Note: the PDK is modified. The flow below ran on IHP SG13G2 with a modified .lib file, in which the cells' delays, pin capacitances and power were randomly rescaled. The results are therefore not those of the original IHP SG13G2. The other PDK files (.lef, .gds, wire RC) are unchanged.

### config.mk
export PLATFORM = ihp-sg13g2
export DESIGN_NAME = shift_add_mult
export DESIGN_NICKNAME = d
export VERILOG_FILES = /design/src/rtl/shift_add_mult.sv
export SDC_FILE = /design/constraint.sdc
export NUM_CORES = 1
export LEC_CHECK = 0
export BUFFER_PORTS_ARGS = -buffer_cell sg13g2_buf_2
export CORE_MARGIN = 17
export CORE_UTILIZATION = 40
export CTS_CLUSTER_SIZE = 6
export DETAILED_ROUTE_END_ITERATION = 6
export LIB_FILES = /design/modified/sg13g2_stdcell_typ_1p20V_25C.lib
export REMOVE_ABC_BUFFERS = 1
export SLEW_MARGIN = 5
export SYNTH_ARGS = -nofsm -noshare
export SYNTH_HDL_FRONTEND = slang
export SYNTH_SLANG_ARGS = --single-unit
### constraint.sdc
create_clock -name clk -period 3.1 [get_ports clk]
set_input_delay 0.62 -clock clk [delete_from_list [all_inputs] [get_ports clk]]
set_output_delay 0.62 -clock clk [all_outputs]
set_load 0.1 [all_outputs]
### src/rtl/shift_add_mult.sv
// shift_add_mult: iterative shift-add multiply-accumulate.
// product_out = multiplicand_in * multiplier_in + addend_in (unsigned).
// One multiplier bit retires per clock. Latency is fixed at WIDTH cycles
// from the accepting edge to done, followed by one DONE cycle.
//
// state | meaning
// IDLE  | ready=1, waiting for start
// RUN   | WIDTH shift-add iterations in progress
// DONE  | done=1 for one cycle, product_out newly valid

module shift_add_mult #(
  parameter int WIDTH = 32
) (
  input  logic                 clk,
  input  logic                 reset,
  input  logic                 start,
  input  logic [WIDTH-1:0]     multiplicand_in,
  input  logic [WIDTH-1:0]     multiplier_in,
  input  logic [WIDTH-1:0]     addend_in,
  output logic                 ready,
  output logic                 done,
  output logic [2*WIDTH-1:0]   product_out
);

  localparam int CW = $clog2(WIDTH) + 1;
  localparam logic [CW-1:0] LAST = CW'(WIDTH - 1);

  typedef enum logic [1:0] {IDLE, RUN, DONE} state_t;

  state_t state, state_next;

  logic [2*WIDTH-1:0] acc;
  logic [2*WIDTH-1:0] mcand;
  logic [2*WIDTH-1:0] acc_step;
  logic [WIDTH-1:0]   mplier;
  logic [CW-1:0]      count;
  logic               last_iter;

  // Accumulator value after the current iteration's conditional add.
  assign acc_step  = mplier[0] ? (acc + mcand) : acc;
  assign last_iter = (count == LAST);

  // State register.
  always_ff @(posedge clk) begin
    if (reset) state <= IDLE;
    else       state <= state_next;
  end

  // Next-state decode and handshake outputs.
  always_comb begin
    state_next = state;
    ready      = 1'b0;
    done       = 1'b0;
    case (state)
      IDLE: begin
        ready = 1'b1;
        if (start) state_next = RUN;
      end
      RUN: begin
        if (last_iter) state_next = DONE;
      end
      DONE: begin
        done       = 1'b1;
        state_next = IDLE;
      end
      default: state_next = IDLE;
    endcase
  end

  // Datapath: operand load, shift-add iterations and result capture.
  always_ff @(posedge clk) begin
    if (reset) begin
      acc         <= '0;
      mcand       <= '0;
      mplier      <= '0;
      count       <= '0;
      product_out <= '0;
    end else begin
      case (state)
        IDLE: begin
          if (start) begin
            acc    <= {{WIDTH{1'b0}}, addend_in};
            mcand  <= {{WIDTH{1'b0}}, multiplicand_in};
            mplier <= multiplier_in;
            count  <= '0;
          end
        end
        RUN: begin
          acc    <= acc_step;
          mcand  <= mcand << 1;
          mplier <= mplier >> 1;
          count  <= count + CW'(1);
          if (last_iter) product_out <= acc_step;
        end
        default: ;
      endcase
    end
  end

endmodule

### ihp-sg13g2_excerpts/config.mk
# Excerpt of ihp-sg13g2/config.mk
# The design's config.mk overrides what is set with ?=.
export DONT_USE_CELLS += \
sg13g2_lgcp_1 \
sg13g2_sighold \
sg13g2_slgcp_1 \
sg13g2_dfrbp_2
export MIN_ROUTING_LAYER    ?= Metal2
export MAX_ROUTING_LAYER    ?= Metal5
### ihp-sg13g2_excerpts/tech.lef
# Excerpt of ihp-sg13g2/lef/sg13g2_tech.lef
LAYER Metal2
  TYPE ROUTING ;
  DIRECTION VERTICAL ;
  PITCH 0.48 ;
  WIDTH 0.20 ;
END Metal2
LAYER Metal3
  TYPE ROUTING ;
  DIRECTION HORIZONTAL ;
  PITCH 0.42 ;
  WIDTH 0.20 ;
END Metal3
LAYER Metal4
  TYPE ROUTING ;
  DIRECTION VERTICAL ;
  PITCH 0.48 ;
  WIDTH 0.20 ;
END Metal4
LAYER Metal5
  TYPE ROUTING ;
  DIRECTION HORIZONTAL ;
  PITCH 0.42 ;
  WIDTH 0.20 ;
END Metal5
# Excerpt of ihp-sg13g2/lef/sg13g2_stdcell.lef
SITE CoreSite
  CLASS CORE ;
  SIZE 0.48 BY 3.78 ;
END CoreSite
### ihp-sg13g2_excerpts/setRC.tcl
# Excerpt of ihp-sg13g2/setRC.tcl
# Resistance in kohm and capacitance in pF, per um of wire. Final timing uses extracted values instead.
set_layer_rc -layer Metal2 -resistance 2.53519E-03 -capacitance 1.69121E-04
set_layer_rc -layer Metal3 -resistance 1.54329E-03 -capacitance 1.82832E-04
set_layer_rc -layer Metal4 -resistance 6.31424E-04 -capacitance 1.66454E-04
set_layer_rc -layer Metal5 -resistance 6.84051E-04 -capacitance 8.57431E-05
set_wire_rc -signal -resistance 2.07259E-03 -capacitance 1.73072E-04
set_wire_rc -clock -resistance 2.48603E-03 -capacitance 1.44812E-04
### ihp-sg13g2_excerpts/modified/cells.lib
/* Modified .lib (not the original IHP SG13G2 values) */
/* An excerpt, not the whole library; the values are the modified ones that the flow read. It holds,
   for a selection of cell families, the type with the most instances after synthesis of run 1. Some
   cells of the worst setup path after layout of run 1 are included. Some of that path's arcs have
   their delay table, with only the index points near the path's slews and loads. Where several
   tables fit an arc's edges, the slowest sets its delay; tables that set no delay on this path are
   left out. The other tables are samples, cut to their first index points. Everything else is left
   out. */
/* /design/modified/sg13g2_stdcell_typ_1p20V_25C.lib (modified) */
library (sg13g2_stdcell_typ_1p20V_25C) {
  delay_model : table_lookup;
  capacitive_load_unit (1,pf);
  leakage_power_unit : "1pW";
  time_unit : "1ns";
  voltage_unit : "1V";
  input_threshold_pct_fall : 50;
  input_threshold_pct_rise : 50;
  nom_voltage : 1.2;
  output_threshold_pct_fall : 50;
  output_threshold_pct_rise : 50;
  slew_lower_threshold_pct_fall : 20;
  slew_lower_threshold_pct_rise : 20;
  slew_upper_threshold_pct_fall : 80;
  slew_upper_threshold_pct_rise : 80;
  power_lut_template (POWER_7x7ds1) {
    variable_1 : input_transition_time;
    variable_2 : total_output_net_capacitance;
  }
  lu_table_template (TIMING_DELAY_7x7ds1) {
    variable_1 : input_net_transition;
    variable_2 : total_output_net_capacitance;
  }
  power_lut_template (passive_POWER_7x1ds1) {
    variable_1 : input_transition_time;
  }
  cell (sg13g2_a21oi_1) {
    area : 9.072;
    cell_leakage_power : 100.74;
    pin (Y) {
      direction : "output";
      function : "!((A1*A2)+B1)";
    }
    pin (A1) {
      direction : "input";
      capacitance : 0.00343587;
      rise_capacitance : 0.00340395;
      fall_capacitance : 0.00346779;
    }
    pin (A2) {
      direction : "input";
      capacitance : 0.00347642;
      rise_capacitance : 0.00352923;
      fall_capacitance : 0.0034236;
    }
    pin (B1) {
      direction : "input";
      capacitance : 0.00328125;
      rise_capacitance : 0.00336163;
      fall_capacitance : 0.00320088;
    }
  }
  cell (sg13g2_a21oi_2) {
    area : 14.5152;
    pin (Y) {
      direction : "output";
      function : "!((A1*A2)+B1)";
      timing () {
        related_pin : "A2";
        timing_sense : negative_unate;
        timing_type : combinational;
        cell_fall (TIMING_DELAY_7x7ds1) {
          index_1 ("0.0186, 0.0966, 0.174");
          index_2 ("0.001, 0.0468");
          values ( \
            "0.0272858, 0.0924097", \
            "0.0460293, 0.117459", \
            "0.0580465, 0.139079" \
          );
        }
      }
    }
    pin (A1) {
      direction : "input";
      capacitance : 0.00662687;
      rise_capacitance : 0.00656425;
      fall_capacitance : 0.00668947;
    }
    pin (A2) {
      direction : "input";
      capacitance : 0.00693152;
      rise_capacitance : 0.00703535;
      fall_capacitance : 0.00682769;
    }
    pin (B1) {
      direction : "input";
      capacitance : 0.00642973;
      rise_capacitance : 0.00659108;
      fall_capacitance : 0.00626836;
    }
  }
  cell (sg13g2_and2_1) {
    area : 9.072;
    cell_leakage_power : 133.482;
    pin (X) {
      direction : "output";
      function : "(A*B)";
      timing () {
        related_pin : "A";
        timing_sense : positive_unate;
        timing_type : combinational;
        cell_rise (TIMING_DELAY_7x7ds1) {
          index_1 ("0.0186, 0.0966");
          index_2 ("0.001, 0.0234");
          values ( \
            "0.0358006, 0.0729443", \
            "0.0531831, 0.0908523" \
          );
        }
      }
    }
    pin (A) {
      direction : "input";
      capacitance : 0.00251713;
      rise_capacitance : 0.00251893;
      fall_capacitance : 0.00251533;
    }
    pin (B) {
      direction : "input";
      capacitance : 0.00251076;
      rise_capacitance : 0.0025636;
      fall_capacitance : 0.00245791;
    }
  }
  cell (sg13g2_buf_1) {
    area : 7.2576;
    cell_leakage_power : 116.936;
    pin (X) {
      direction : "output";
      function : "A";
      timing () {
        related_pin : "A";
        timing_sense : positive_unate;
        timing_type : combinational;
        cell_rise (TIMING_DELAY_7x7ds1) {
          index_1 ("0.0186, 0.0966, 0.174");
          index_2 ("0.001, 0.0234, 0.039");
          values ( \
            "0.052683, 0.122234, 0.168424", \
            "0.0879528, 0.158182, 0.204448", \
            "0.110015, 0.181026, 0.227204" \
          );
        }
      }
      internal_power () {
        related_pin : "A";
        rise_power (POWER_7x7ds1) {
          index_1 ("0.0186, 0.0966");
          index_2 ("0.001, 0.0234, 0.039");
          values ( \
            "0.00708588, 0.00759428, 0.00758122", \
            "0.00674938, 0.0071661, 0.00726133" \
          );
        }
      }
    }
    pin (A) {
      direction : "input";
      capacitance : 0.00239919;
      rise_capacitance : 0.00243029;
      fall_capacitance : 0.00236809;
    }
  }
  cell (sg13g2_dfrbpq_1) {
    area : 48.9888;
    cell_leakage_power : 367.572;
    pin (Q) {
      direction : "output";
      function : "IQ";
      timing () {
        related_pin : "CLK";
        timing_sense : non_unate;
        timing_type : rising_edge;
        cell_rise (TIMING_DELAY_7x7ds1) {
          index_1 ("0.0186, 0.0966");
          index_2 ("0.0234, 0.039");
          values ( \
            "0.183891, 0.219844", \
            "0.215553, 0.251601" \
          );
        }
      }
    }
    pin (CLK) {
      direction : "input";
      capacitance : 0.00365598;
      rise_capacitance : 0.00391954;
      fall_capacitance : 0.00334848;
      internal_power () {
        rise_power (passive_POWER_7x1ds1) {
          index_1 ("0.0186, 0.0966, 0.174");
          values ( \
            "0.0149132, 0.0143917, 0.0144273" \
          );
        }
      }
    }
    pin (D) {
      direction : "input";
      capacitance : 0.0018739;
      rise_capacitance : 0.00186058;
      fall_capacitance : 0.00188723;
    }
    pin (RESET_B) {
      direction : "input";
      capacitance : 0.00671439;
      rise_capacitance : 0.0067275;
      fall_capacitance : 0.00670346;
    }
    ff (IQ,IQN) {
      clear : "RESET_B'";
      clocked_on : "CLK";
      next_state : "D";
    }
  }
  cell (sg13g2_inv_1) {
    area : 5.4432;
    cell_leakage_power : 49.7725;
    pin (Y) {
      direction : "output";
      function : "!(A)";
      timing () {
        related_pin : "A";
        timing_sense : negative_unate;
        timing_type : combinational;
        cell_rise (TIMING_DELAY_7x7ds1) {
          index_1 ("0.0186, 0.0966");
          index_2 ("0.001, 0.0234");
          values ( \
            "0.0183026, 0.0755582", \
            "0.0354517, 0.113367" \
          );
        }
      }
    }
    pin (A) {
      direction : "input";
      capacitance : 0.00378503;
      rise_capacitance : 0.00385334;
      fall_capacitance : 0.00371674;
    }
  }
  cell (sg13g2_mux2_1) {
    area : 18.144;
    cell_leakage_power : 290.68;
    pin (X) {
      direction : "output";
      function : "(!S*A0)+(S*A1)";
      timing () {
        related_pin : "A0";
        timing_sense : positive_unate;
        timing_type : combinational;
        cell_rise (TIMING_DELAY_7x7ds1) {
          index_1 ("0.0186, 0.0966, 0.174");
          index_2 ("0.001, 0.0234, 0.039");
          values ( \
            "0.0668757, 0.126655, 0.16423", \
            "0.0969375, 0.156998, 0.194655", \
            "0.117394, 0.178211, 0.215989" \
          );
        }
      }
    }
    pin (A0) {
      direction : "input";
      capacitance : 0.00342008;
      rise_capacitance : 0.0034723;
      fall_capacitance : 0.00336784;
    }
    pin (A1) {
      direction : "input";
      capacitance : 0.00354807;
      rise_capacitance : 0.00360009;
      fall_capacitance : 0.00349605;
    }
    pin (S) {
      direction : "input";
      capacitance : 0.00621188;
      rise_capacitance : 0.00626881;
      fall_capacitance : 0.00615496;
    }
  }
  cell (sg13g2_nand2_1) {
    area : 7.2576;
    cell_leakage_power : 98.3072;
    pin (Y) {
      direction : "output";
      function : "!(A*B)";
    }
    pin (A) {
      direction : "input";
      capacitance : 0.00279935;
      rise_capacitance : 0.00283981;
      fall_capacitance : 0.00275889;
    }
    pin (B) {
      direction : "input";
      capacitance : 0.00288878;
      rise_capacitance : 0.00300315;
      fall_capacitance : 0.00277439;
    }
  }
  cell (sg13g2_nand4_1) {
    area : 10.8864;
    pin (Y) {
      direction : "output";
      function : "!(A*B*C*D)";
      timing () {
        related_pin : "C";
        timing_sense : negative_unate;
        timing_type : combinational;
        cell_fall (TIMING_DELAY_7x7ds1) {
          index_1 ("0.0186, 0.0966");
          index_2 ("0.0234, 0.039");
          values ( \
            "0.249401, 0.368232", \
            "0.278489, 0.397725" \
          );
        }
      }
    }
    pin (A) {
      direction : "input";
      capacitance : 0.0027849;
      rise_capacitance : 0.0028154;
      fall_capacitance : 0.00275439;
    }
    pin (B) {
      direction : "input";
      capacitance : 0.00292003;
      rise_capacitance : 0.00301377;
      fall_capacitance : 0.00282628;
    }
    pin (C) {
      direction : "input";
      capacitance : 0.0029382;
      rise_capacitance : 0.00304427;
      fall_capacitance : 0.00283213;
    }
    pin (D) {
      direction : "input";
      capacitance : 0.00290936;
      rise_capacitance : 0.00302763;
      fall_capacitance : 0.0027911;
    }
  }
  cell (sg13g2_nor2_1) {
    area : 7.2576;
    cell_leakage_power : 58.0465;
    pin (Y) {
      direction : "output";
      function : "!(A+B)";
      internal_power () {
        related_pin : "B";
        rise_power (POWER_7x7ds1) {
          index_1 ("0.0186, 0.0966, 0.174");
          index_2 ("0.001, 0.0234, 0.039");
          values ( \
            "0.00328496, 0.00389937, 0.00390306", \
            "0.00316228, 0.00352688, 0.00357911", \
            "0.00338889, 0.00349435, 0.00352235" \
          );
        }
      }
    }
    pin (A) {
      direction : "input";
      capacitance : 0.00349678;
      rise_capacitance : 0.00346401;
      fall_capacitance : 0.00352956;
    }
    pin (B) {
      direction : "input";
      capacitance : 0.00335692;
      rise_capacitance : 0.00344169;
      fall_capacitance : 0.00327214;
    }
  }
  cell (sg13g2_nor2_2) {
    area : 10.8864;
    pin (Y) {
      direction : "output";
      function : "!(A+B)";
      timing () {
        related_pin : "B";
        timing_sense : negative_unate;
        timing_type : combinational;
        cell_rise (TIMING_DELAY_7x7ds1) {
          index_1 ("0.0186, 0.0966");
          index_2 ("0.001, 0.0234, 0.039");
          values ( \
            "0.0310609, 0.0993172, 0.144975", \
            "0.0515849, 0.133242, 0.179925" \
          );
        }
      }
    }
    pin (A) {
      direction : "input";
      capacitance : 0.00667382;
      rise_capacitance : 0.00662124;
      fall_capacitance : 0.0067264;
    }
    pin (B) {
      direction : "input";
      capacitance : 0.00644497;
      rise_capacitance : 0.00661379;
      fall_capacitance : 0.00627614;
    }
  }
  cell (sg13g2_o21ai_1) {
    area : 9.072;
    cell_leakage_power : 113.976;
    pin (Y) {
      direction : "output";
      function : "!((A1+A2)*B1)";
      timing () {
        related_pin : "A2";
        timing_sense : negative_unate;
        timing_type : combinational;
        cell_rise (TIMING_DELAY_7x7ds1) {
          index_1 ("0.0186, 0.0966");
          index_2 ("0.001, 0.0234");
          values ( \
            "0.0315813, 0.116837", \
            "0.0474646, 0.136076" \
          );
        }
      }
    }
    pin (A1) {
      direction : "input";
      capacitance : 0.00441673;
      rise_capacitance : 0.00453808;
      fall_capacitance : 0.00429539;
    }
    pin (A2) {
      direction : "input";
      capacitance : 0.00437619;
      rise_capacitance : 0.00462108;
      fall_capacitance : 0.00413129;
    }
    pin (B1) {
      direction : "input";
      capacitance : 0.00420462;
      rise_capacitance : 0.0043225;
      fall_capacitance : 0.00408673;
    }
  }
  cell (sg13g2_or2_1) {
    area : 9.072;
    cell_leakage_power : 129.831;
    pin (X) {
      direction : "output";
      function : "(A+B)";
    }
    pin (A) {
      direction : "input";
      capacitance : 0.00269094;
      rise_capacitance : 0.00268064;
      fall_capacitance : 0.00270123;
    }
    pin (B) {
      direction : "input";
      capacitance : 0.00250386;
      rise_capacitance : 0.00256037;
      fall_capacitance : 0.00244734;
    }
  }
  cell (sg13g2_or4_1) {
    area : 14.5152;
    pin (X) {
      direction : "output";
      function : "(A+B+C+D)";
      timing () {
        related_pin : "D";
        timing_sense : positive_unate;
        timing_type : combinational;
        cell_rise (TIMING_DELAY_7x7ds1) {
          index_1 ("0.0186, 0.0966, 0.174");
          index_2 ("0.001, 0.0234");
          values ( \
            "0.0442567, 0.0953938", \
            "0.0728, 0.124651", \
            "0.0908061, 0.143746" \
          );
        }
      }
    }
    pin (A) {
      direction : "input";
      capacitance : 0.00282076;
      rise_capacitance : 0.00283511;
      fall_capacitance : 0.0028064;
    }
    pin (B) {
      direction : "input";
      capacitance : 0.00272189;
      rise_capacitance : 0.00276015;
      fall_capacitance : 0.00268365;
    }
    pin (C) {
      direction : "input";
      capacitance : 0.00268619;
      rise_capacitance : 0.00274175;
      fall_capacitance : 0.00263063;
    }
    pin (D) {
      direction : "input";
      capacitance : 0.0025967;
      rise_capacitance : 0.00271036;
      fall_capacitance : 0.00248303;
    }
  }
  cell (sg13g2_tiehi) {
    area : 7.2576;
    cell_leakage_power : 74.9053;
    pin (L_HI) {
      direction : "output";
      function : "1";
    }
  }
  cell (sg13g2_xnor2_1) {
    area : 14.5152;
    cell_leakage_power : 132.442;
    pin (Y) {
      direction : "output";
      function : "!(A^B)";
    }
    pin (A) {
      direction : "input";
      capacitance : 0.00522826;
      rise_capacitance : 0.00525913;
      fall_capacitance : 0.0051974;
    }
    pin (B) {
      direction : "input";
      capacitance : 0.00473213;
      rise_capacitance : 0.00475194;
      fall_capacitance : 0.00471232;
    }
  }
  cell (sg13g2_xor2_1) {
    area : 14.5152;
    pin (X) {
      direction : "output";
      function : "(A^B)";
      timing () {
        related_pin : "B";
        timing_sense : positive_unate;
        timing_type : combinational;
        when : "!A";
        cell_fall (TIMING_DELAY_7x7ds1) {
          index_1 ("0.0186, 0.0966, 0.174");
          index_2 ("0.001, 0.0234");
          values ( \
            "0.0842031, 0.147551", \
            "0.116665, 0.181515", \
            "0.13877, 0.205252" \
          );
        }
      }
    }
    pin (A) {
      direction : "input";
      capacitance : 0.0053431;
      rise_capacitance : 0.00540669;
      fall_capacitance : 0.0052795;
    }
    pin (B) {
      direction : "input";
      capacitance : 0.00477612;
      rise_capacitance : 0.0048516;
      fall_capacitance : 0.00470064;
    }
  }
}
The following results are with the modified .lib, not the original.
Word-level counts from Yosys, hierarchy flattened:

Cells that the tools add are included.

* bits in registers: 232
* output and inout port bits: 66
* word-level logic and storage cells: 32

* add/sub/neg operators: 2
* equality and inequality tests: 5
* multiplexer cells: 14
* reductions and logical operators: 5

Operator list (count)
* $pmux 64 s2: 2
* $mux 64: 3
* $add 64x64->64: 1
* $pmux 32 s2: 1
* $mux 32: 1
* $pmux 6 s2: 1
* $add 6x1->6 const B: 1
* $eq 6x5->1 const B: 1
* $mux 6: 1
* $reduce_and 2->1: 3
* $mux 2: 2
* $ne 2x2->1 const B: 2
* $pmux 2 s2: 1
* $eq 2x1->1 const B: 1
* $eq 2x2->1 const B: 1
* $logic_not 2->1: 1
* $mux 1: 2
* $reduce_bool 2->1: 1

Longest topological paths before layout:

Gate-level depths: netlist of run 1.

* word-level depth: 3
* mapped depth: 23

Worst setup path after synthesis of run 1:

Ideal clock, no wire load.

* path type: register to register
* from: register mcand[28]
* to: register acc[61]
* arrival time: 1.989 ns
* required time: 3.000 ns
* path slack: 1.011 ns
* cell stages (with the launch flop): 22
* path buffers: 4
* clock period less this slack: 2.089 ns
* path through: dfrbpq_1 > buf_2 > nor2_1 > nor4_1 > nand3_1 > buf_2 > or4_1 > a21o_1 > o21ai_1 > buf_8 > a21o_2 > buf_8 > a221oi_1 > nor4_2 > nand2_1 > a21o_1 > a22oi_1 > nor3_2 > xnor2_1 > nand2_2 > mux2_2 > a21oi_2

* cells in the longest elaborated chain, start to end: 3

RTL lines
* start, declared: line 33 `logic [2*WIDTH-1:0] mcand;`
* start signal, assigned: line 83 `mcand <= {{WIDTH{1'b0}}, multiplicand_in};`
* start signal, assigned: line 90 `mcand <= mcand << 1;`
* $add 64x64->64: line 40 `assign acc_step = mplier[0] ? (acc + mcand) : acc;`
* $mux 64: line 40
* $pmux 64 s2: line 79 `case (state)`
* end signal, assigned: line 82 `acc <= {{WIDTH{1'b0}}, addend_in};`
* end signal, assigned: line 89 `acc <= acc_step;`
* end, declared: line 32 `logic [2*WIDTH-1:0] acc;`

Every way passes these cells.
A chain may end at the register's enable or synchronous reset.

Worst setup path in the final report of run 1:

* from: register mcand[1]
* to: register product_out[36]

* cells in the longest elaborated chain, start to end: 2

RTL lines
* $add 64x64->64: line 40
* $mux 64: line 40
* end signal, assigned: line 93 `if (last_iter) product_out <= acc_step;`
* end, declared: line 22 `output logic [2*WIDTH-1:0] product_out`

Every way passes these cells.

Use of the excerpt's cells after synthesis of run 1:

Cells by type
* nor2_1: count 374, area of all instances 2714.3 sq um
* dfrbpq_1: count 232, area of all instances 11365.4 sq um
* buf_1: count 177, area of all instances 1284.6 sq um
* nand2_1: count 152, area of all instances 1103.2 sq um
* a21oi_1: count 119, area of all instances 1079.6 sq um
* o21ai_1: count 116, area of all instances 1052.4 sq um
* xnor2_1: count 86, area of all instances 1248.3 sq um
* and2_1: count 78, area of all instances 707.6 sq um
* xor2_1: count 77, area of all instances 1117.7 sq um
* inv_1: count 38, area of all instances 206.8 sq um
* or2_1: count 34, area of all instances 308.4 sq um
* nand4_1: count 12, area of all instances 130.6 sq um
* mux2_1: count 10, area of all instances 181.4 sq um
* a21oi_2: count 7, area of all instances 101.6 sq um
* nor2_2: count 6, area of all instances 65.3 sq um
* or4_1: count 5, area of all instances 72.6 sq um
* tiehi: count 1, area of all instances 7.3 sq um
* other types (21): count 502, area of all instances 5942.5 sq um
* all cells: count 2026, area of all instances 28689.7 sq um

Worst setup path after layout of run 1, arc by arc:

Extracted parasitics: loads include the wires, and delays are computed at the effective capacitance, not at the whole load.

* path type: register to register
* launch clock arrival: 0.3352 ns

Arc by arc
* dfrbpq_1: arc CLK -> Q, edges rise -> rise, wire delay to the input 0.0000 ns, input slew 0.0262 ns, fanout 5, load capacitance 0.0261 pF, cell delay 0.1931 ns, output arrival 0.5282 ns
* nor2_1: arc A -> Y, edges rise -> fall, wire delay to the input 0.0003 ns, input slew 0.0928 ns, fanout 2, load capacitance 0.0090 pF, cell delay 0.0754 ns, output arrival 0.6040 ns
* o21ai_1: arc A1 -> Y, edges fall -> rise, wire delay to the input 0.0000 ns, input slew 0.0501 ns, fanout 4, load capacitance 0.0224 pF, cell delay 0.1238 ns, output arrival 0.7278 ns
* nand2_1: arc A -> Y, edges rise -> fall, wire delay to the input 0.0004 ns, input slew 0.1339 ns, fanout 1, load capacitance 0.0059 pF, cell delay 0.0838 ns, output arrival 0.8120 ns
* a221oi_1: arc B1 -> Y, edges fall -> rise, wire delay to the input 0.0001 ns, input slew 0.0613 ns, fanout 4, load capacitance 0.0232 pF, cell delay 0.2084 ns, output arrival 1.0204 ns
* a21oi_2: arc A1 -> Y, edges rise -> fall, wire delay to the input 0.0002 ns, input slew 0.2302 ns, fanout 3, load capacitance 0.0185 pF, cell delay 0.0966 ns, output arrival 1.1172 ns
* o21ai_1: arc A2 -> Y, edges fall -> rise, wire delay to the input 0.0003 ns, input slew 0.0686 ns, fanout 3, load capacitance 0.0134 pF, cell delay 0.0902 ns, output arrival 1.2077 ns
* or4_1: arc D -> X, edges rise -> rise, wire delay to the input 0.0001 ns, input slew 0.0888 ns, fanout 1, load capacitance 0.0037 pF, cell delay 0.0762 ns, output arrival 1.2840 ns
* nand4_1: arc C -> Y, edges rise -> fall, wire delay to the input 0.0000 ns, input slew 0.0228 ns, fanout 4, load capacitance 0.0268 pF, cell delay 0.2762 ns, output arrival 1.5603 ns
* nor3_1: arc B -> Y, edges fall -> rise, wire delay to the input 0.0007 ns, input slew 0.3051 ns, fanout 1, load capacitance 0.0089 pF, cell delay 0.2142 ns, output arrival 1.7752 ns
* a22oi_1: arc B1 -> Y, edges rise -> fall, wire delay to the input 0.0002 ns, input slew 0.1730 ns, fanout 4, load capacitance 0.0267 pF, cell delay 0.1440 ns, output arrival 1.9194 ns
* a21oi_2: arc A1 -> Y, edges fall -> rise, wire delay to the input 0.0005 ns, input slew 0.1203 ns, fanout 4, load capacitance 0.0263 pF, cell delay 0.1024 ns, output arrival 2.0222 ns
* a21o_2: arc A2 -> X, edges rise -> rise, wire delay to the input 0.0004 ns, input slew 0.0887 ns, fanout 2, load capacitance 0.0143 pF, cell delay 0.0960 ns, output arrival 2.1186 ns
* a21oi_2: arc A2 -> Y, edges rise -> fall, wire delay to the input 0.0001 ns, input slew 0.0306 ns, fanout 1, load capacitance 0.0057 pF, cell delay 0.0370 ns, output arrival 2.1556 ns
* xor2_1: arc B -> X, edges fall -> fall, wire delay to the input 0.0000 ns, input slew 0.0301 ns, fanout 1, load capacitance 0.0069 pF, cell delay 0.1057 ns, output arrival 2.2614 ns
* nor2_2: arc B -> Y, edges fall -> rise, wire delay to the input 0.0001 ns, input slew 0.0739 ns, fanout 3, load capacitance 0.0156 pF, cell delay 0.0961 ns, output arrival 2.3576 ns
* xor2_1: arc B -> X, edges rise -> rise, wire delay to the input 0.0001 ns, input slew 0.0968 ns, fanout 1, load capacitance 0.0044 pF, cell delay 0.1310 ns, output arrival 2.4886 ns
* nor2_1: arc B -> Y, edges rise -> fall, wire delay to the input 0.0000 ns, input slew 0.0755 ns, fanout 1, load capacitance 0.0068 pF, cell delay 0.0554 ns, output arrival 2.5441 ns
* nor3_2: arc C -> Y, edges fall -> rise, wire delay to the input 0.0000 ns, input slew 0.0535 ns, fanout 1, load capacitance 0.0029 pF, cell delay 0.0655 ns, output arrival 2.6096 ns

* arrival time: 2.6096 ns
* required time: 3.3292 ns
* path slack: 0.7196 ns

The following results are with the modified .lib, not the original.
==> metrics.md, run 1 <==
| Metric | Value |
|---|---|
| Reg-to-reg slack, setup | 0.72 ns |
| Number of different library cells in the post-synthesis netlist | 38 |
| Max-fanout violation count | 0 |
| Slowest cell on the critical path | nand4_1 |
| Synthesis-to-layout area growth | 13.7% |
| DR vias | 14100 |
| Multiplexer fraction of the synthesized cell area | less than 1% |
| Largest cells by area after synthesis | dfrbpq_1, nor2_1, buf_1, xnor2_1, a221oi_1 |
| Die outline area | 91100 um2 |
| Top cell type's share of synthesized area | between 30 and 40% |
| Share of the synthesized area in compound gates (AO/OA/AOI/OAI) | 16.4% |
| Crit path DAT | 2.61 ns |
| Power consumption | between 10000 and 15000 uW |
| Number of top-level pins | 165 |
| Simple-gate area share of the yosys netlist | around a quarter |
| Cell with the most instances on the worst path | a21oi_2 |
| Cells along the critical path | nor2_1 -> o21ai_1 -> nand2_1 -> a221oi_1 -> a21oi_2 -> o21ai_1 -> or4_1 -> nand4_1 -> nor3_1 -> a22oi_1 -> a21oi_2 -> a21o_2 -> a21oi_2 -> xor2_1 -> nor2_2 -> xor2_1 -> nor2_1 -> nor3_2 |
| Worst stage delay on the critical path | 0.28 ns |
| Area of the core | 70700 um2 |
| H-tree Lvls | 3 |
| Global-route usage over all layers | 8.65% |
| Fill cell total of the finished layout | 4368 |
| Capture instance of the worst register-to-register path | product_out[36]$_SDFFE_PP0P_ |
| Power density normalized to cell area | between 300 and 400 nW/um2 |
| Number of rows created at floorplan | 70 |
| Category of cells accounting for the largest share of critical-path delay | simple AND/OR/NAND/NOR gates |
| Hold path depth | 2 |
| Fraction of final layout cells with drive strength greater than 1 | 10.6% |
| Synth Warn # | 1 |
| Avg Cell Area, Syn | 14.2 um2 |
| Worst-path clk slew | 0.03 ns |
| Number of gates resized after CTS | 0 |
| Number of buffers added on ports | 164 |
| Startpoint of the worst setup timing path | mcand[1]$_SDFFE_PP0P_ |
| Setup CP Type | flip-flop to flip-flop |
| CP Capture Type | flip-flop |
| Final Max Slew Viols | 0 |
| Clock tree from TritonCTS | built |
| Final Net Count | 2485 |
| Diode insertion count for antenna repair | 0 |
| Library cell with the largest summed area after synthesis | dfrbpq_1 |
| Number of setup buffers added after CTS | 0 |
| Dominant combinational cell family by area after synthesis | simple AND/OR/NAND/NOR gates |
| Primary FF master, synth | dfrbpq_1 |
| Synthesized-area fraction occupied by xor and xnor cells | just over 8% |
| Number of search-and-repair iterations in the first detailed-routing pass | 5 |
| Length in cells of the worst reg-to-reg path | 18 |
| Global route total overflow | 0 |
| Cell count after synthesis | 2026 |
| Slew at the pin closest to its max-slew limit | around 0.50 ns |
| Sequential element share of the synthesized area | 39.6% |
| Clock skew | 0.00882 ns |
| Reg2reg start | mcand[1]$_SDFFE_PP0P_ |
| Fin crit period | 2.38 ns |
| Period utilisation layout | 76.8% |
| Drt initial violations | between 600 and 700 |
| Metal4 layer wire length in the routed design | roughly 1.7 mm |
| Dominant cell by count in the synthesized netlist | nor2_1 |
| Gp weighted congestion | 0.539 |
| CTS Buf Count | 48 |
| Via count of the first global-routing pass | 14400 |
| Vertical extent of the die | 302 um |
| Top cells by instance count after synthesis | nor2_1, dfrbpq_1, buf_1 |
| Sink count of the clock tree | around 230 |
| Via density per instance | 5.91 |
| Root buffer cell | buf_8 |
| Class of the tightest hold or removal check | flip-flop to flip-flop |
| Maximum achievable frequency | around 0.42 GHz |
| Relative max-transition margin | 80.0% |
| Result of the run | finished clean |
| CP Data Required Time | 3.33 ns |
| Final Hold Vio Count | 0 |
| Maximum ir drop on the vdd rail | 14.3 mV |
| Antenna violations before repair | 0 |
| Final-report setup violation count | 0 |
| # Taps | 0 |
| Hold-fix buffers at CTS | 0 |
| Pin count of the biggest net entering global routing | 9 |
| Detail Route Antenna Nets | 0 |
| Later-pin clock latency in the skew report | 0.34 ns |
| CP startpoint kind | flip-flop |
| Maximum buffer depth of the clock tree | 3 |
| Beginning of the worst hold path | product_out[50]$_SDFFE_PP0P_ |
| Number of buffer and inverter stages on the critical path | 0 |
| Setup repair after global routing missed its margin | no |
| Total half-perimeter wirelength after legalization and detailed placement | approximately 48 mm |
| Wire length of the first global-routing pass | around 95 mm |
| Die boundary width | 302 um |
| Number of max-cap violations | 0 |
| Detail-routed net length per standard cell | roughly 25 um |
| Worst Hold Slack | about 0.24 ns |
| Register bit total from synthesis | 232 |
| Leakage | 3.08 uW |
| Starting density of the core | approximately two fifths |
| Routed Metal3 length | 27.5 mm |
| Hold endpoint | product_out[50]$_SDFFE_PP0P_ |
| Total detailed-routing wirelength | 60.8 mm |
| DRC violation count after routing | 0 |
| Critical path peak fanout | 5 |
| Synthesized area | 28700 um2 |
| Metal2 routed wirelength after detailed routing | about 32 mm |
## sequential cells by signal, indices dropped and copies added (netlist names)
register,cells
state,2
mplier,32
count,6
acc,64
product_out,64
mcand,64
## power by group
| part | switching, uW | internal (uW) |
|---|---|---|
| registers | 77.3 | 5630 |
| logic | 385 | 259 |
| clock network | 1140 | 2580 |
| total | 1610 | 8470 |
## per-layer routing
metal | share of wire, % | vias up | global-route usage (%)
Metal1 | - | 7479 | -
Metal2 | 52 | 6316 | 20.9
Metal3 | 45 | 293 | 14.3
Metal4 | 2.8 | 2 | 0.0842
Metal5 | 0.0049 | - | 0
## worst max path at each step
stage                                         to  slack (ns)  cells past startpoint
floorplan           product_out[36]$_SDFFE_PP0P_       -2.68                      5
global placement    product_out[36]$_SDFFE_PP0P_        0.78                     18
detailed placement  product_out[36]$_SDFFE_PP0P_        0.71                     18
CTS                 product_out[36]$_SDFFE_PP0P_        0.71                     18
global route        product_out[36]$_SDFFE_PP0P_        0.48                     18
finish              product_out[36]$_SDFFE_PP0P_        0.72                     18
## layout make-up
class                           count  area (um2)  area share (%)
Multi-Input combinational cell   1488       14500            44.5
Sequential cell                   232       11400            34.8
Timing Repair Buffer              346        2830            8.66
Clock buffer                       49        2030            6.21
Tie cell                          232        1680            5.16
Inverter                           38         207           0.634
Clock inverter                      1        7.26          0.0222
## cell families (layout without fill, tap and decap cells)
kind of cell    after synthesis  after routing
flops                       232            232
other cells                   1            232
buf+inv                     305            434
mux                          11             11
compound gates              438            438
simple gates                876            876
xor+xnor                    163            163
## through the flow
| stage | utilization [%] | setup slack [ns] | instances | TNS, ns | cell area (um2) |
|---|---|---|---|---|---|
| final | 46.1 | 0.720 | 2386 | 0 | 32600 |
| after global routing | 46.1 | 0.476 | 2386 | 0 | 32600 |
| after CTS | 46.1 | 0.706 | 2386 | 0 | 32600 |
| after detailed placement | 43.2 | 0.708 | 2336 | 0 | 30600 |
| after global placement | 43.2 | 0.782 | 2336 | 0 | 30600 |
| after floorplan | - | -2.68 | 1990 | -327.85 | 27800 |
## worst min-delay path: stages (launching register included)
cell and delay [ns]:
dfrbpq_1 0.15, a21oi_1 0.05, nor2_1 0.03
## layout by cell type, fill, tap and decap left out
cell type and count:
and3_1 4, nor2b_1 6, nand2_2 8, a21o_2 2
a221oi_1 81, buf_16 40, nor3_1 122, nor4_1 9
nand3b_1 7, xnor2_1 86, nand4_1 12, nor4_2 2
nand3_1 24, and4_1 1, tiehi 232, a21oi_2 7
mux2_2 1, xor2_1 77, nand2_1 152, nor3_2 4
a21oi_1 119, dfrbpq_1 232, or3_1 10, buf_8 9
o21ai_1 116, and2_1 78, inv_2 1, nand2b_1 18
nor2_1 374, inv_1 38, or4_1 5, a22oi_1 86
mux2_1 10, a21o_1 27, nor2_2 6, or2_1 34
buf_2 173, buf_1 173
Note: power is estimated with default switching activity, not from simulation.
==> run 2, diff against run 1 <==
clock period = 2.3 ns   (was 3.1 ns; I/O delays follow)
The following results are with the modified .lib, not the original.
==> run 2 against run 1 <==
  * Critical path depth stayed put
  * Maximum frequency up 10%
  * Flip-flop and latch count unchanged
  * First-iteration DRC count up 40%
  * Die area did not move
  * Largest power group unchanged
  * Critical path type unchanged
  * Largest cell class unchanged
  * Clock skew grew 0.0094 ns
  * Via count up 3.2%
==> metrics.md, run 2 (synthesis results as in run 1) <==
| Metric | Value |
|---|---|
| Number of max-cap violations | 0 |
| Length in cells of the worst reg-to-reg path | 18 |
| Routed Metal3 length | 28.5 mm |
| Starting density of the core | between 40 and 50% |
| Die outline area | 91100 um2 |
| Number of rows created at floorplan | 70 |
| Wire length of the first global-routing pass | 96.8 mm |
| Final Net Count | 2543 |
| Later-pin clock latency in the skew report | 0.34 ns |
| # Taps | 0 |
| Clock skew | between 0.015 and 0.02 ns |
| CP startpoint kind | flip-flop |
| Total detailed-routing wirelength | 62.8 mm |
| End of the critical path | product_out[62]$_SDFFE_PP0P_ |
| Fraction of power spent switching nets | 16.0% |
| Vertical extent of the die | slightly above 300 um |
| Comb power frac | under 10% |
| CTS Buf Count | 48 |
| Reg2reg start | mcand[19]$_SDFFE_PP0P_ |
| Die boundary width | 302 um |
| Fin crit period | about 2.2 ns |
| Number of top-level pins | 165 |
| Global route total overflow | 0 |
| Fill cell total of the finished layout | 4337 |
| Worst-path clk slew | 0.03 ns |
| Diode insertion count for antenna repair | 0 |
| Category of cells accounting for the largest share of critical-path delay | simple AND/OR/NAND/NOR gates |
| Antenna violations before repair | 0 |
| Via density per instance | 5.95 |
| Cells along the critical path | nor2_2 -> or4_1 -> nand4_1 -> a22oi_1 -> nand4_1 -> o21ai_1 -> o21ai_1 -> a21o_2 -> a221oi_1 -> nor4_2 -> o21ai_1 -> nand2_2 -> a21oi_1 -> xnor2_1 -> nand2_2 -> xnor2_1 -> nor2_2 -> nor3_2 |
| Clock tree from TritonCTS | built |
| Final Hold Vio Count | 0 |
| Worst stage delay on the critical path | approximately 0.21 ns |
| Cell-internal power | 11400 uW |
| Relative max-transition margin | about 77% |
| Design area | between 30000 and 40000 um2 |
| Clock network fraction of total power | 36.8% |
| CP Data Required Time | 2.52 ns |
| Largest registers | acc: 64 flops, mcand: 64 flops, product_out: 64 flops |
| Maximum buffer depth of the clock tree | 3 |
| Sink count of the clock tree | 232 |
| CP Capture Type | flip-flop |
| Metal2 routed wirelength after detailed routing | 32.4 mm |
| Power consumption | 13600 uW |
| Leakage | around 3 uW |
| H-tree Lvls | 3 |
| Total half-perimeter wirelength after legalization and detailed placement | 49.1 mm |
| Max-fanout violation count | 0 |
| Slowest cell on the critical path | nand4_1 |
| Cell with the most instances on the worst path | o21ai_1 |
| Post-route non-filler standard cell count | ~2400 |
| Period utilisation layout | 94.1% |
| Hold path depth | 2 |
| Via count of the first global-routing pass | around 14000 |
| Startpoint of the worst setup timing path | mcand[19]$_SDFFE_PP0P_ |
| Area of the core | 70700 um2 |
| Detail Route Antenna Nets | 0 |
| Gp weighted congestion | approximately 0.54 |
| Capture instance of the worst register-to-register path | product_out[62]$_SDFFE_PP0P_ |
| Cells after DPL | approximately 2400 |
| Number of buffers added on ports | ~160 |
| Psw | 2180 uW |
| Synthesis-to-layout area growth | 15.4% |
| Global-route usage over all layers | around 8.8% |
| Worst Hold Slack | 0.243 ns |
| Result of the run | finished clean |
| Placement-stage cell area | 30800 um2 |
| Sequential Power Share | 56.4% |
| DRC violation count after routing | 0 |
| Hold-fix buffers at CTS | 0 |
| Maximum achievable frequency | about 0.46 GHz |
| Setup CP Type | flip-flop to flip-flop |
| Crit path DAT | between 2 and 2.5 ns |
| Count of cell instances traversed by the critical path | 18 |
| Final Max Slew Viols | 0 |
| Drt initial violations | 941 |
| Most frequent cells in the layout | nor2_1, tiehi, buf_1 |
| Final-report setup violation count | 0 |
| Pin count of the biggest net entering global routing | 9 |
| Number of search-and-repair iterations in the first detailed-routing pass | 5 |
| Detail-routed net length per standard cell | 25.7 um |
| Class of the tightest hold or removal check | flip-flop to flip-flop |
| Fraction of final layout cells with drive strength greater than 1 | 11.3% |
| Commonest non-fill, non-tap cell in the layout | nor2_1 |
| Root buffer cell | buf_8 |
| Critical path peak fanout | 7 |
| DR vias | 14500 |
| Number of buffer and inverter stages on the critical path | 0 |
| Maximum ir drop on the vdd rail | 5.84 mV |
| Power density normalized to cell area | 411 nW/um2 |
| Slew at the pin closest to its max-slew limit | between 0.5 and 0.6 ns |
| Metal4 layer wire length in the routed design | 2.01 mm |
| Reg-to-reg slack, setup | about 0.14 ns |
run 2: cell count changes in the layout (fill, tap and decap cells not counted), sizes merged:
cell and change:
buf +58
run 2: metrics by stage:
stage / setup slack (ns) / util (%) / setup TNS (ns)
floorplan: -3.48 / - / -501.33
global placement: 0.0753 / 43.6 / 0
detailed placement: 0.0421 / 43.6 / 0
CTS: 0.0351 / 46.4 / 0
global route: -0.0124 / 46.8 / -0.0124
finish: 0.136 / 46.8 / 0
run 2: worst min path at each step:
stage                                 startpoint                           end
floorplan                 mcand[63]$_SDFFE_PP0P_        mcand[63]$_SDFFE_PP0P_
global placement    product_out[59]$_SDFFE_PP0P_  product_out[59]$_SDFFE_PP0P_
detailed placement  product_out[58]$_SDFFE_PP0P_  product_out[58]$_SDFFE_PP0P_
CTS                 product_out[46]$_SDFFE_PP0P_  product_out[46]$_SDFFE_PP0P_
global route        product_out[59]$_SDFFE_PP0P_  product_out[59]$_SDFFE_PP0P_
finish              product_out[59]$_SDFFE_PP0P_  product_out[59]$_SDFFE_PP0P_
run 2: layout make-up:
type                       instances  area, um2  share of cell area (%)
multi-input combinational       1488      14600                    43.9
inverter                          38        207                   0.625
sequential                       232      11400                    34.4
clock buffer                      49       2030                    6.12
timing repair buffer             404       3260                    9.85
clock inverter                     1       7.26                  0.0219
tie                              232       1680                    5.08
run 2: power groups by stage:
stage / Clock, uW / Sequential, uW / Combinational [uW]
5_1_grt: 5230 / 7700 / 1010
3_3_place_gp: 0 / 7740 / 883
2_1_floorplan: 0 / 7750 / 567
6_report: 5020 / 7690 / 913
3_5_place_dp: 0 / 7740 / 889
4_1_cts: 5060 / 7680 / 894
run 2: routing by layer:
metal	track usage, %	vias up	part of all wire, %
Metal2	21.3	6587	52
Metal3	14.6	351	45
Metal4	0.136	0	3.2
Metal5	0	-	0
Metal1	-	7603	-
run 2: repair_timing:
action                     in CTS  in global routing
gates resized for setup         0                 21
setup buffers                   0                 27
setup endpoints to repair       0                 28
run 2: worst reg2reg max path: stages, from the launching register on:
cell and delay, ns:
dfrbpq_2 0.18, nor2_2 0.11, or4_1 0.08, nand4_1 0.21
a22oi_1 0.11, nand4_1 0.12, o21ai_1 0.13, o21ai_1 0.10
a21o_2 0.13, a221oi_1 0.10, nor4_2 0.09, o21ai_1 0.11
nand2_2 0.07, a21oi_1 0.07, xnor2_1 0.10, nand2_2 0.08
xnor2_1 0.13, nor2_2 0.06, nor3_2 0.08
==> run 3, diff against run 2 <==
CORE_MARGIN = default   (was 17)
SKIP_CTS_REPAIR_TIMING = 1   (was default)
The following results are with the modified .lib, not the original.
==> run 3 against run 2 <==
  * Sequential power hardly changed
  * Critical endpoint is now acc[44]$_SDFFE_PP0P_
  * Via count fell by 0.54%
  * Total power increased by 0.15%
  * Flip-flop and latch count unchanged
==> metrics.md, run 3 (synthesis results as in run 1) <==
| Metric | Value |
|---|---|
| Maximum achievable frequency | 0.455 GHz |
| Fraction of final layout cells with drive strength greater than 1 | a little under an eighth |
| Via density per instance | 5.89 |
| DR vias | 14500 |
| CP startpoint kind | flip-flop |
| Via count of the first global-routing pass | between 10000 and 15000 |
| Cell with the most instances on the worst path | a22oi_1 |
| Global route total overflow | 0 |
| Slowest cell on the critical path | dfrbpq_2 |
| H-tree Lvls | 3 |
| Detail Route Antenna Nets | 0 |
| Drt initial violations | 865 |
| Final Max Slew Viols | 0 |
| Diode insertion count for antenna repair | 0 |
| Footprint of the multi-input gates | between 10000 and 15000 um2 |
| Number of top-level pins | 165 |
| Hold path depth | 2 |
| Critical path peak fanout | 5 |
| Post-route non-filler standard cell count | between 2000 and 2500 |
| Final Net Count | around 2600 |
| Antenna violations before repair | 0 |
| Vertical extent of the die | 303 um |
| Length in cells of the worst reg-to-reg path | 20 |
| Setup CP Type | flip-flop to flip-flop |
| Fin crit period | between 2 and 2.5 ns |
| Leakage | around 3.0 uW |
| Metal2 routed wirelength after detailed routing | approximately 33 mm |
| Clock skew | 0.0114 ns |
| Pre-CTS setup slack | 0.0678 ns |
| Wire length of the first global-routing pass | 97.6 mm |
| # Taps | 0 |
| Worst stage delay on the critical path | 0.18 ns |
| Root buffer cell | buf_8 |
| Area of the core | 70700 um2 |
| Power density normalized to cell area | 410 nW/um2 |
| CP Data Required Time | around 2.6 ns |
| CTS Buf Count | 48 |
| Total half-perimeter wirelength after legalization and detailed placement | 49.8 mm |
| Clock tree from TritonCTS | built |
| Sum of negative setup slack | 0 ns |
| PnR worst setup slack | approximately 0.1 ns |
| Routed Metal3 length | a little under 30 mm |
| Final Hold Vio Count | 0 |
| Later-pin clock latency in the skew report | 0.35 ns |
| Number of max-cap violations | 0 |
| Metal4 layer wire length in the routed design | 2.17 mm |
| Sink count of the clock tree | 232 |
| Synthesis-to-layout area growth | 16.0% |
| Global-route usage over all layers | 8.84% |
| Gp weighted congestion | 0.534 |
| Number of search-and-repair iterations in the first detailed-routing pass | 5 |
| Relative max-transition margin | roughly 79% |
| Setup repair after global routing missed its margin | yes |
| Period utilisation layout | 95.6% |
| Most frequent cells in the layout | nor2_1, buf_1, tiehi |
| Crit path DAT | 2.44 ns |
| Fill cell total of the finished layout | 4356 |
| Max-fanout violation count | 0 |
| Total detailed-routing wirelength | around 64 mm |
| Pin count of the biggest net entering global routing | 9 |
| Number of rows created at floorplan | 70 |
| Maximum buffer depth of the clock tree | 3 |
| Commonest non-fill, non-tap cell in the layout | nor2_1 |
| Cells after DPL | approximately 2400 |
| Final-report setup violation count | 0 |
| Worst-path clk slew | 0.03 ns |
| CP Capture Type | flip-flop |
| Result of the run | finished clean |
| Storage cell area | 11400 um2 |
| Class of the tightest hold or removal check | flip-flop to flip-flop |
| DRC violation count after routing | 0 |
| Slew at the pin closest to its max-slew limit | 0.533 ns |
| Number of buffers added on ports | 164 |
| Starting density of the core | approximately 41% |
| Die boundary width | 303 um |
| Detail-routed net length per standard cell | 26.1 um |
| Cells along the critical path | a22oi_1 -> o21ai_1 -> nand2_1 -> a221oi_1 -> a21oi_2 -> a22oi_1 -> or3_1 -> nand4_1 -> buf_2 -> nor3_2 -> a22oi_1 -> a21oi_2 -> a22oi_1 -> o21ai_1 -> xnor2_1 -> nand2_2 -> buf_1 -> nor3_1 -> a21oi_1 -> nor2_1 |
| Die outline area | 91700 um2 |
| Largest registers | acc: 64 flops, mcand: 64 flops, product_out: 64 flops |
| Maximum ir drop on the vdd rail | between 7 and 8 mV |
[run 3: cell types whose count changed in the layout (fill, tap and decap cells not counted), sizes merged]
cell,previous run,this run
buf,453,466
[run 3: layer usage]
metal | vias to the layer above | part of all wire [%] | GRT usage (%)
Metal1 | 7624 | - | -
Metal2 | 6472 | 52 | 21.4
Metal3 | 366 | 45 | 14.5
Metal4 | 0 | 3.4 | 0.106
Metal5 | - | 0 | 0
[run 3: area by class of cell]
class	instances	area share, %
clock inverters	1	0.0218
flip-flops and latches	232	34.2
multi-input cells	1488	43.7
repair buffers	417	10.2
clock buffers	49	6.09
inverters	38	0.622
tie cells	232	5.06
[run 3: critical path: cells and delay by family, from the launching register on]
kind            cells  cell delay [ns]
buf+inv             2             0.22
compound gates     10             0.91
xor+xnor            1             0.11
simple gates        7             0.67
flops               1             0.18
[run 3: stage by stage]
step                hold slack (ns)  power [uW]  util [%]  instance area [um2]
CTS                           0.248       13700      46.5                32900
floorplan                     0.235        8320         -                27800
global placement              0.237        8620      43.6                30900
detailed placement            0.241        8640      43.7                30900
global route                  0.256       14000      47.0                33300
finish                        0.244       13600      47.0                33300
[run 3: where the power goes]
group / internal [uW] / switching (uW) / total, uW
Sequential: 7590 / 99.9 / 7690
Combinational: 373 / 547 / 920
Clock: 3480 / 1550 / 5030
[run 3: worst paths after layout]
kind	endpoint	from	slack, ns
hold reg to reg	product_out[18]$_SDFFE_PP0P_	product_out[18]$_SDFFE_PP0P_	0.24
setup / recovery	acc[44]$_SDFFE_PP0P_	mcand[1]$_SDFFE_PP0P_	0.10
hold / removal	product_out[18]$_SDFFE_PP0P_	product_out[18]$_SDFFE_PP0P_	0.24
setup reg to reg	acc[44]$_SDFFE_PP0P_	mcand[1]$_SDFFE_PP0P_	0.10
